### src/rtl/apb_pkg.sv
// Shared definitions for the APB initiator: FSM state encoding and default bus widths.
package apb_pkg;

  localparam int APB_STRB_W     = 4;
  localparam int DEF_ADDR_WIDTH = 32;
  localparam int DEF_DATA_WIDTH = 32;

  typedef enum logic [1:0] {
    IDLE   = 2'd0,
    SETUP  = 2'd1,
    ACCESS = 2'd2
  } apb_state_e;

endpackage

### src/rtl/apb_timeout_counter.sv
// Wait-state counter: cleared before each ACCESS phase, counts stalled cycles and
// saturates. expired flags the stalled cycle that completes LIMIT stalls (never when LIMIT=0).
module apb_timeout_counter #(
  parameter int LIMIT = 255
) (
  input  logic clk,
  input  logic rst,
  input  logic clear,
  input  logic en,
  output logic expired
);

  localparam int W = (LIMIT < 2) ? 1 : $clog2(LIMIT + 1);
  localparam logic [W-1:0] LAST = W'((LIMIT == 0) ? 0 : LIMIT - 1);
  localparam bit ENABLED = (LIMIT != 0);

  logic [W-1:0] count;

  always_ff @(posedge clk) begin
    if (rst || clear) begin
      count <= '0;
    end else if (en && (count != '1)) begin
      count <= count + 1'b1;
    end
  end

  // Fires on the stall that would bring the count to LIMIT, so exactly LIMIT ACCESS cycles elapse.
  assign expired = ENABLED && en && (count == LAST);

endmodule

### src/rtl/apb_initiator.sv
// APB4 initiator: converts core valid/ready load/store requests into SETUP/ACCESS
// transfers and returns a one-cycle completion pulse, with a wait-state timeout.
module apb_initiator
  import apb_pkg::*;
#(
  parameter int ADDR_WIDTH     = DEF_ADDR_WIDTH,
  parameter int DATA_WIDTH     = DEF_DATA_WIDTH,
  parameter int TIMEOUT_CYCLES = 255
) (
  input  logic                  pclk,
  input  logic                  rst,
  input  logic                  req_valid,
  output logic                  req_ready,
  input  logic                  req_write,
  input  logic [ADDR_WIDTH-1:0] req_addr,
  input  logic [DATA_WIDTH-1:0] req_wdata,
  input  logic [APB_STRB_W-1:0] req_strb,
  output logic                  rsp_valid,
  output logic [DATA_WIDTH-1:0] rsp_rdata,
  output logic                  rsp_err,
  output logic [ADDR_WIDTH-1:0] paddr,
  output logic [DATA_WIDTH-1:0] pdata,
  input  logic [DATA_WIDTH-1:0] prdata,
  output logic                  psel,
  output logic                  penable,
  output logic                  pwrite,
  output logic [APB_STRB_W-1:0] pstb,
  input  logic                  pready,
  input  logic                  perr
);

  // Handshake: a request transfers on a rising edge where req_valid && req_ready;
  // rsp_valid is a single-cycle pulse, rsp_rdata/rsp_err hold until the next completion.

  apb_state_e state, state_nxt;
  logic       accept;
  logic       in_access;
  logic       wait_expired;

  assign accept    = (state == IDLE) && req_valid;
  assign in_access = (state == ACCESS);

  apb_timeout_counter #(
    .LIMIT(TIMEOUT_CYCLES)
  ) u_timeout (
    .clk    (pclk),
    .rst    (rst),
    .clear  (state == SETUP),
    .en     (in_access && !pready),
    .expired(wait_expired)
  );

  always_ff @(posedge pclk) begin
    if (rst) begin
      state <= IDLE;
    end else begin
      state <= state_nxt;
    end
  end

  always_comb begin
    state_nxt = state;
    case (state)
      IDLE:    if (req_valid) state_nxt = SETUP;
      SETUP:   state_nxt = ACCESS;
      ACCESS:  if (pready || wait_expired) state_nxt = IDLE;
      default: state_nxt = IDLE;
    endcase
  end

  always_comb begin
    req_ready = (state == IDLE);
    psel      = (state != IDLE);
    penable   = (state == ACCESS);
  end

  // Request fields are latched only on acceptance, so they stay stable for the whole transfer.
  always_ff @(posedge pclk) begin
    if (rst) begin
      paddr     <= '0;
      pdata     <= '0;
      pwrite    <= 1'b0;
      pstb      <= '0;
      rsp_valid <= 1'b0;
      rsp_rdata <= '0;
      rsp_err   <= 1'b0;
    end else begin
      rsp_valid <= 1'b0;
      if (accept) begin
        paddr  <= req_addr;
        pdata  <= req_wdata;
        pwrite <= req_write;
        pstb   <= req_write ? req_strb : '0;
      end
      if (in_access && pready) begin
        rsp_valid <= 1'b1;
        rsp_err   <= perr;
        rsp_rdata <= pwrite ? '0 : prdata;
      end else if (wait_expired) begin
        rsp_valid <= 1'b1;
        rsp_err   <= 1'b1;
        rsp_rdata <= '0;
      end
    end
  end

endmodule
### config.mk
export PLATFORM = ihp-sg13g2
export DESIGN_NAME = apb_initiator
export DESIGN_NICKNAME = d
export VERILOG_FILES = /design/src/rtl/apb_pkg.sv /design/src/rtl/apb_timeout_counter.sv /design/src/rtl/apb_initiator.sv
export SDC_FILE = /design/constraint.sdc
export NUM_CORES = 1
export LEC_CHECK = 0
export BUFFER_PORTS_ARGS = -buffer_cell sg13g2_buf_2
export CAP_MARGIN = 20
export CORE_ASPECT_RATIO = 0.6
export CORE_UTILIZATION = 45
export CTS_CLUSTER_SIZE = 4
export DETAILED_ROUTE_END_ITERATION = 12
export PLACE_DENSITY_LB_ADDON = 0.15
export SLEW_MARGIN = 20
export SYNTH_ARGS = -nofsm -noshare
export SYNTH_HDL_FRONTEND = slang
export SYNTH_HIERARCHICAL = 1
export SYNTH_SLANG_ARGS = --single-unit
### constraint.sdc
create_clock -name pclk -period 4.2 [get_ports pclk]
set_clock_uncertainty 0.1 [all_clocks]
set_input_delay 1.05 -clock pclk [delete_from_list [all_inputs] [get_ports pclk]]
set_output_delay 1.05 -clock pclk [all_outputs]
set_load 0.01 [all_outputs]
# [Word level (Yosys, flattened, before mapping)]
# Index checks and enable logic that the tools add are counted.
[word_totals] reg_bits=113 inputBits=106 output_inout_bits=106 elab_cells=39
[op_classes] n_addsub=1 eq_ne=6 mux=11 reduce_logical=12
[ops] cell="32-bit 2-to-1 mux" count=3
[ops] cell="8-bit by 1-bit adder with 8-bit output, second input constant" count=1
[ops] cell="8-bit equality test, second input constant" count=1
[ops] cell="8-bit != test, second input constant" count=1
[ops] cell="2-bit one-hot mux with 3 select lines" count=1
[ops] cell="1-bit logical AND" count=5
[ops] cell="1-bit 2-to-1 mux" count=4
[ops] cell="2-bit 2-to-1 mux" count=2
[ops] cell="4-bit 2-to-1 mux" count=1
[ops] cell="2-bit nonzero test" count=2
[ops] cell="2-bit by 1-bit equality test with 1-bit output, second input constant" count=1
[ops] cell="2-bit equality test, second input constant" count=1
[ops] cell="2-bit zero test" count=1
[ops] cell="1-bit logical OR" count=2
[ops] cell="2-bit by 1-bit != test with 1-bit output, second input constant" count=1
[ops] cell="2-bit != test, second input constant" count=1
[ops] cell="2-bit AND reduction" count=1
[ops] cell="1-bit zero test" count=1

# [Logic depth before layout (Yosys ltp)]
# Gate-level depths: netlist of run 1.
[depth] ltp_word=6 depth_mapped=8 depth_no_buf=7

# [Hierarchy]
# The synthesis of run 1 kept the hierarchy.
[by_module_without_submodules] module="apb_initiator" instances=1 cells_each=479 area_per_inst_um2=8511.4 seq_area_each_um2=5143.8
[by_module_without_submodules] module="apb_timeout_counter" instances=1 cells_each=48 area_per_inst_um2=792.9 seq_area_each_um2=391.9

# [Worst setup path before layout of run 1]
# OpenSTA, ideal clock, no wires.
[synth_timing] path_kind="input-to-reg" start="input pready" end="register rsp_rdata[0]" t_arrival_ns=1.770 setup_slack_ns=2.206 cell_stages=7 path_buffers=1 cell_sequence="nor2b_1 > inv_1 > nor3_1 > nor2_1 > buf_1 > nand3_1 > o21ai_1"
[synth_between] elab_chain_len=4 elab_cells_between_ends=6 cone_classes="mux (1); reduce/logical (5)"
[synth_rtl] element="from (decl)" line="apb_initiator.sv:28" rtl="input logic pready,"
[synth_rtl] element="1-bit zero test" line="apb_initiator.sv:49" rtl=".en (in_access && !pready),"
[synth_rtl] element="1-bit logical AND" line="apb_initiator.sv:49"
[synth_rtl] element="1-bit logical AND" line="apb_timeout_counter.sv:28" rtl="assign expired = ENABLED && en && (count == LAST);"
[synth_rtl] element="named net wait_expired" line="apb_initiator.sv:38" rtl="logic wait_expired;"
[synth_rtl] element="2-bit nonzero test (no source line)"
[synth_rtl] element="to (signal assigned)" line="apb_initiator.sv:98" rtl="rsp_rdata <= pwrite ? '0 : prdata;"
[synth_rtl] element="to (decl)" line="apb_initiator.sv:19" rtl="output logic [DATA_WIDTH-1:0] rsp_rdata,"
# The timed path passes the listed nets, and every way through them passes these cells.
# A chain may end at the register's enable or synchronous reset.

# [Final worst setup path of run 1]
[layout_timing] start="input pready" end="register rsp_rdata[21]"
# Same word-level chain as after synthesis.

==> metrics, run 1 <==
worst hold path depth 2; GPL Wtd Cong 0.557; starting DRC count in detailed routing 310; Max VDD drop 4.25 mV; pwr/cell area 245 nW/um2; CTS tree done; Synth Instances 527; Mapped Area 9300 um2; fin crit period 2250 ps; final wirelength 23,100 um; Max clock buf depth 3; Hold Path Class reg -> reg; critical path cell sequence buf_2 -> nor2b_1 -> inv_1 -> nor3_1 -> nor2_1 -> buf_1 -> buf_1 -> buf_1 -> nand3_1 -> o21ai_1; Hold Path End rsp_rdata[28]; final hold violations 0; Tot Pwr 3320 uW; R2R setup slack 2200 ps; cell mode on critical path buf_1; worst slew pin tran 268 ps; CP startpoint pready; vias in the first global route 5,221; Critical Path Max Stage Delay 230 ps; total track usage 9.34%; Via density 5.41; DR vias 5,017; Total Neg Setup Slack 0 ps; Detailed Place HPWL 18,500 um; Net Sw Power 585 uW; placed instance area 12,000 um2; clock power share 47.5%; max-fanout violation count 1; DIE HEIGHT 146 um; Fillers 1,005; Diodes inserted 0; TritonCTS Sinks 113; fin. max-slew vios 0; Int Pwr 2740 uW; Congestion Overflow GR 0; Area Growth Syn to Fin 45.9%; Worst EP required 4330 ps; DRC Markers 0; per-cell routed wire length 24.9 um; io pins 212; initial antenna violation count 0; final setup fails 0; Die ar. 32,300 um2; RR Startpoint state[1]; Die W 221 um; FF-to-FF path depth 10; Hold Buf Count CTS 0; Final Cycle Share 53.5%; total CTS buffers 49; RSZ-0062 raised after global routing no; ratio of cells with drive above 1 in the final layout 28.3%; Rows 29; largest net degree at the start of global routing 17; Min-Delay Startpoint rsp_rdata[28]; max_cap viols 0; drt first pass iters 4; syn avg cell area 17.7 um2; Post-CTS Setup Inserts 0; Max FO, Critical Path 8; number of distinct library cells after synthesis 25; register area share after synthesis 59.5%; Routed Antenna Nets 0; failing checks max-fanout violations; R2R Path End rsp_rdata[21]; Comb pwr share 6.3%; Starting Density 45.8%; global-route wire length before repair 35,200 um; Final Cell Area 13,600 um2; post-cts gate resize count 0; Sw Ratio 17.6%; slew margin rel. 89.3%; CP Data Arrival Time 2380 ps; nets 1,021; yosys warns 4; Setup crit end kind register; critical path's slowest cell nor3_1; # H-tree levels 5; Sequential Power Share 46.2%; outcome finished with violations; CTS root buf buf_8; total core area 20,300 um2; TAP cells 0; Leakage 0.518 uW; CP startpoint kind input pin; Max Clk Rate 445 MHz; I/O Buffers 211; most common flop cell mapped by yosys dfrbpq_1; critical setup path kind in -> reg; FF+latch count, synth 113; worst-skew pair later-pin latency 360 ps; clock edge transition at the registers on the reported setup and hold paths 20 ps
## state kept, by name (all words and copies together) (netlist names)
signal	count
state	2
rsp_valid	1
u_timeout/count	8
pdata	32
rsp_rdata	32
pstb	4
paddr	32
pwrite	1
rsp_err	1
## cell families (layout without fill, tap and decap cells)
family	after synthesis	in the layout	share of synthesized area, %
mux	1	1	0.195
compound gates	184	184	18.0
other cells	2	113	0.156
simple gates	166	166	15.8
buf+inv	61	351	6.32
flops	113	113	59.5
## cells in the mapped netlist (2+ instances only)
cell	instances	area share, %
inv_1	4	0.23
buf_8	3	0.76
nor3_1	5	0.49
and2_1	2	0.20
nand4_1	6	0.70
buf_1	28	2.2
nor2b_1	3	0.29
or2_1	2	0.20
o21ai_1	104	10
tiehi	2	0.16
a21oi_1	79	7.7
dfrbpq_1	113	59
buf_2	15	1.5
and4_1	2	0.31
nand3_1	102	9.9
buf_4	9	1.4
nand2_1	33	2.6
and3_1	3	0.41
nor2_1	6	0.47
## placed cells by master, fill, tap and decap left out, drive strengths merged
cell	synthesis	final
nor2b	3	3
nor3	5	5
nand3b	1	1
and4	2	2
nand4	6	6
nand2	33	33
a221oi	1	1
nand3	102	102
and2	2	2
and3	3	3
buf	55	330
nor2	7	7
tiehi	2	113
a21oi	79	79
dfrbpq	113	113
inv	6	21
mux2	1	1
o21ai	104	104
or2	2	2
## worst max-delay path, delay by kind of cell
kind            cells  cell delay (ps)
simple gates        4              670
buf+inv             5              600
compound gates      1               60
## power groups by stage
stage	sequential, uW	combinational, uW	clock (uW)
2_1_floorplan	1550	103	0
6_report	1540	209	1580
3_5_place_dp	1550	206	0
5_1_grt	1540	232	1650
3_3_place_gp	1550	201	0
4_1_cts	1540	207	1590
## area by class of cell
class | instances | area [um2] | area share (%)
Clock buffer | 49 | 1500 | 11.1
Clock inverter | 15 | 81.6 | 0.601
Inverter | 6 | 47.2 | 0.347
Multi-Input combinational cell | 351 | 3170 | 23.3
Sequential cell | 113 | 5540 | 40.8
Tie cell | 113 | 820 | 6.04
Timing Repair Buffer | 281 | 2420 | 17.8
## worst max path at each step
stage | cells after the start | endpoint
final | 10 | rsp_rdata[21]
after CTS | 10 | rsp_rdata[21]
after detailed placement | 10 | rsp_rdata[23]
after global placement | 10 | rsp_rdata[23]
after global routing | 10 | rsp_rdata[23]
after floorplan | 7 | rsp_rdata[0]
## metrics by stage
step / hold slack, ps / setup slack, ps / instances / utilization [%]
global placement: 177 / 1670 / 864 / 59.0
CTS: 187 / 1980 / 928 / 66.8
floorplan: 182 / 2210 / 638 / -
finish: 188 / 1950 / 928 / 66.8
detailed placement: 180 / 1610 / 864 / 59.0
global route: 195 / 1800 / 928 / 66.8
## routing by layer
layer,track usage [%],wire [um],share of wire [%]
Metal5,0,21,0.091
Metal4,0.0683,308,1.3
Metal3,15.3,10400,45
Metal2,22.8,12400,53
Note: power is estimated with default switching activity, not from simulation.
==> run 2: changes to the inputs <==
==> constraint.sdc (replaced) <==
create_clock -name pclk -period 2 [get_ports pclk]
set_clock_uncertainty 0.1 [all_clocks]
set_input_delay 0.5 -clock pclk [delete_from_list [all_inputs] [get_ports pclk]]
set_output_delay 0.5 -clock pclk [all_outputs]
set_load 0.01 [all_outputs]
==> run 2 against run 1 <==
Net effect:
- the flow still finishes with violations (max-fanout violations)
- final cell count up 1.5%
- sequential power up 110%
- core utilization grew 0.54 points
- clock power increased by 110%
- wire length increased by 3.9%
- sequential share of layout area down 0.32 points
- hold slack worse by 3.5 ps
- combinational power is 110% higher
- final area up 0.80%
- non-clock buffer count up 14
- critical path depth decreased by 1
- first-iteration DRC count increased by 13%
==> metrics, run 2 (synthesis results as in run 1) <==
outcome finished with violations; failing checks max-fanout violations; Total Neg Setup Slack 0 ps; Worst EP required 2130 ps; CTS tree done; Tot Pwr 7000 uW; Final Cycle Share 85.7%; worst slew pin tran 252 ps; final hold violations 0; fin. max-slew vios 0; final setup fails 0; drt first pass iters 4; total track usage 9.88%; Routed Antenna Nets 0; Hold Path Class reg -> reg; vias in the first global route 5,489; nets 1,035; critical setup path kind reg -> reg; Max Clk Rate 584 MHz; max-fanout violation count 1; TAP cells 0; Detailed Place HPWL 19,000 um; Starting Density 45.8%; critical path's slowest cell nor2b_1; most common cell after layout, fill and taps aside buf_2; total core area 20,300 um2; slew margin rel. 89.9%; total CTS buffers 49; Post-CTS Setup Inserts 0; CP startpoint kind register; initial antenna violation count 0; # H-tree levels 5; global-route wire length before repair 37,100 um; DR vias 5,120; clock edge transition at the registers on the reported setup and hold paths 20 ps; Max FO, Critical Path 8; starting DRC count in detailed routing 351; fin crit period 1710 ps; GPL Wtd Cong 0.553; Max clock buf depth 3; CP Data Arrival Time 1840 ps; Fin Hold WS 185 ps; Hold Buf Count CTS 0; Die W 221 um; ratio of cells with drive above 1 in the final layout 28.3%; io pins 212; most frequent cells in the layout buf_2 (215), dfrbpq_1 (113), tiehi (113), o21ai_1 (104), nand3_1 (102); Die ar. 32,300 um2; per-cell routed wire length 25.5 um; Area Growth Syn to Fin 47.1%; I/O Buffers 211; post-cts gate resize count 0; Rows 29; TritonCTS Sinks 113; largest registers paddr x32, pdata x32, rsp_rdata x32; largest net degree at the start of global routing 17; critical path cell sequence nor2b_1 -> nor2b_1 -> inv_1 -> nor3_1 -> nor2_1 -> buf_1 -> buf_1 -> nand3_1 -> o21ai_1; Congestion Overflow GR 0; pwr/cell area 511 nW/um2; Leakage 0.509 uW; Setup crit end kind register; CTS root buf buf_8; Via density 5.44; worst-skew pair later-pin latency 360 ps; DRC Markers 0; max_cap viols 0; RSZ-0062 raised after global routing no; DIE HEIGHT 146 um; Fillers 1,009; Max VDD drop 9.34 mV; Critical Path Max Stage Delay 230 ps; Diodes inserted 0; final wirelength 24,000 um
run 2: cell count changes in the layout (fill, tap and decap cells not counted):
cell and change:
buf_2 +4, buf_1 +10
run 2: critical path: cells and delay by family, from the launching register on:
| kind | cells | cell delay (ps) |
|---|---|---|
| compound gates | 1 | 80 |
| buf+inv | 3 | 360 |
| flops | 1 | 200 |
| simple gates | 5 | 840 |
run 2: report_power, final:
part | internal, uW | switching, uW
clock | 2390 | 938
sequential | 3190 | 37.1
combinational | 177 | 271
run 2: worst paths after layout:
check | endpoint | cells after the start | startpoint | slack (ps)
min reg2reg | rsp_rdata[21] | 2 | rsp_rdata[21] | 180
min | rsp_rdata[21] | 2 | rsp_rdata[21] | 180
max | rsp_rdata[2] | 9 | state[1] | 290
max reg2reg | rsp_rdata[2] | 9 | state[1] | 290
run 2: routing by layer:
metal	wire length (um)	track usage [%]	share of wire [%]	vias up
Metal5	0	0	0	-
Metal4	584	0.0819	2.4	0
Metal3	10600	15.9	44	106
Metal2	12800	24.4	53	2335
Metal1	-	-	-	2679
run 2: final cells by class:
| cell class | count | area, um2 | area share (%) |
|---|---|---|---|
| tie cells | 113 | 820 | 5.99 |
| clock buffers | 49 | 1500 | 11.0 |
| clock inverters | 15 | 81.6 | 0.597 |
| repair buffers | 295 | 2530 | 18.5 |
| multi-input cells | 351 | 3170 | 23.1 |
| inverters | 6 | 47.2 | 0.345 |
| flip-flops and latches | 113 | 5540 | 40.4 |
run 2: metrics by stage:
stage,area (um2),worst slack [ps],utilization [%],std cells
floorplan,10100,556,-,638
global route,13700,107,67.4,942
CTS,13700,292,67.4,942
global placement,12100,267,59.6,878
detailed placement,12100,186,59.6,878
finish,13700,287,67.4,942
==> run 3: changes to the inputs <==
==> constraint.sdc (replaced) <==
create_clock -name pclk -period 1.9 [get_ports pclk]
set_clock_uncertainty 0.1 [all_clocks]
set_input_delay 0.475 -clock pclk [delete_from_list [all_inputs] [get_ports pclk]]
set_output_delay 0.475 -clock pclk [all_outputs]
set_load 0.01 [all_outputs]
==> run 3 against run 2 <==
Net effect:
- the run still ends with max-fanout violations unresolved
- die area unchanged
- hold slack is essentially flat
- critical endpoint is now psel
- total power grew 5.0%
- non-clock buffer count increased by 1
- register-to-register slack better by 30 ps
==> metrics, run 3 (synthesis results as in run 1) <==
outcome finished with violations; failing checks max-fanout violations; TAP cells 0; non-filler instance count after layout 943; DIE HEIGHT 146 um; largest registers paddr x32, pdata x32, rsp_rdata x32; pwr/cell area 536 nW/um2; CTS tree done; vias in the first global route 5,354; GRT Metal4 Usage 0.219%; Min-Delay Startpoint prdata[18]; most common cell after layout, fill and taps aside buf_2; Via density 5.37; worst-skew pair later-pin latency 360 ps; max-fanout violation count 1; R2R Path End rsp_rdata[12]; Die ar. 32,300 um2; CTS root buf buf_8; critical path cell sequence or2_1 -> buf_1 -> buf_2; ratio of cells with drive above 1 in the final layout 28.7%; Hold Path End rsp_rdata[18]; R2R setup slack 320 ps; Routed Antenna Nets 0; GPL Wtd Cong 0.561; most frequent cells in the layout buf_2 (218), dfrbpq_1 (113), tiehi (113), o21ai_1 (104), nand3_1 (102); total CTS buffers 49; global-route wire length before repair 36,100 um; starting DRC count in detailed routing 268; critical setup path kind reg -> out; Detailed Place HPWL 19,000 um; nets 1,036; Metal2 usage 23.0%; fin crit period 1690 ps; multi-input logic area 3170 um2; max_cap viols 0; Area Growth Syn to Fin 47.3%; worst slew pin tran 339 ps; FF+latch area 5540 um2; FF-to-FF path depth 8; TritonCTS Sinks 113; Total Neg Setup Slack 0 ps; per-cell routed wire length 25.1 um; fin. max-slew vios 0; Tot Pwr 7340 uW; dpl cells 879; Worst EP required 1320 ps; Max FO, Critical Path 7; Max clock buf depth 3; Hold Buf Count CTS 0; Die W 221 um; Max VDD drop 8.42 mV; I/O Buffers 211; Setup crit end kind output port; # H-tree levels 5; critical path's slowest cell buf_1; Rows 29; Congestion Overflow GR 0; Leakage 0.512 uW; Starting Density 45.8%; drt first pass iters 4; Hold Path Class in -> reg; initial antenna violation count 0; final setup fails 0; final wirelength 23,700 um; CP startpoint kind register; CP top delay family buffers and inverters; Critical Path Max Stage Delay 220 ps; total core area 20,300 um2; largest net degree at the start of global routing 17; DR vias 5,065; final hold violations 0; worst path bufs/invs 2; Final WS setup 213 ps; DRC Markers 0; Fillers 1,015; Post-CTS Setup Inserts 0; Diodes inserted 0; clock edge transition at the registers on the reported setup and hold paths 20 ps; io pins 212; total track usage 9.69%; Place WS 284 ps; Final Cycle Share 88.8%; RSZ-0062 raised after global routing no; worst hold path depth 3; slew margin rel. 86.5%; post-cts gate resize count 0; CP Data Arrival Time 1110 ps; most used routing layer Metal2; Max Clk Rate 593 MHz; Metal3 usage 16.2%; RR Startpoint state[1]; Fin Hold WS 185 ps
run 3: cell types whose count changed in the layout (fill, tap and decap cells not counted), sizes merged:
cell / previous run / this run
buf: 344 / 345
run 3: worst max-delay path by stage:
stage,start,to,slack [ps],cells after the start
2_1_floorplan,pready,rsp_rdata[0],480,7
3_3_place_gp,pready,rsp_rdata[7],340,8
3_5_place_dp,pready,rsp_rdata[12],280,8
4_1_cts,state[1],psel,180,3
5_1_grt,state[1],psel,120,3
6_report,state[0],psel,210,3
run 3: area by class of cell:
type / instances / area share [%]
Clock buffer: 49 / 11.0
Clock inverter: 15 / 0.596
Inverter: 6 / 0.344
Multi-Input combinational cell: 351 / 23.1
Sequential cell: 113 / 40.4
Tie cell: 113 / 5.98
Timing Repair Buffer: 296 / 18.6
run 3: through the flow:
step / cell area [um2] / utilization, %
after global placement: 12100 / 59.7
after CTS: 13700 / 67.5
after detailed placement: 12100 / 59.7
final: 13700 / 67.5
after global routing: 13700 / 67.5
after floorplan: 10100 / -
run 3: power breakdown:
part           internal (uW)  switching (uW)
registers               3350            40.8
logic                    188             283
clock network           2510             966
total                   6050            1290
run 3: worst min-delay path, stage by stage:
cell and delay, ps:
buf_2 60, nand2_1 30, o21ai_1 50
run 3: routing by layer:
metal / vias up / wire length, um
Metal1: 2683 / -
Metal2: 2299 / 12300
Metal3: 81 / 10800
Metal4: 2 / 507
Metal5: - / 5
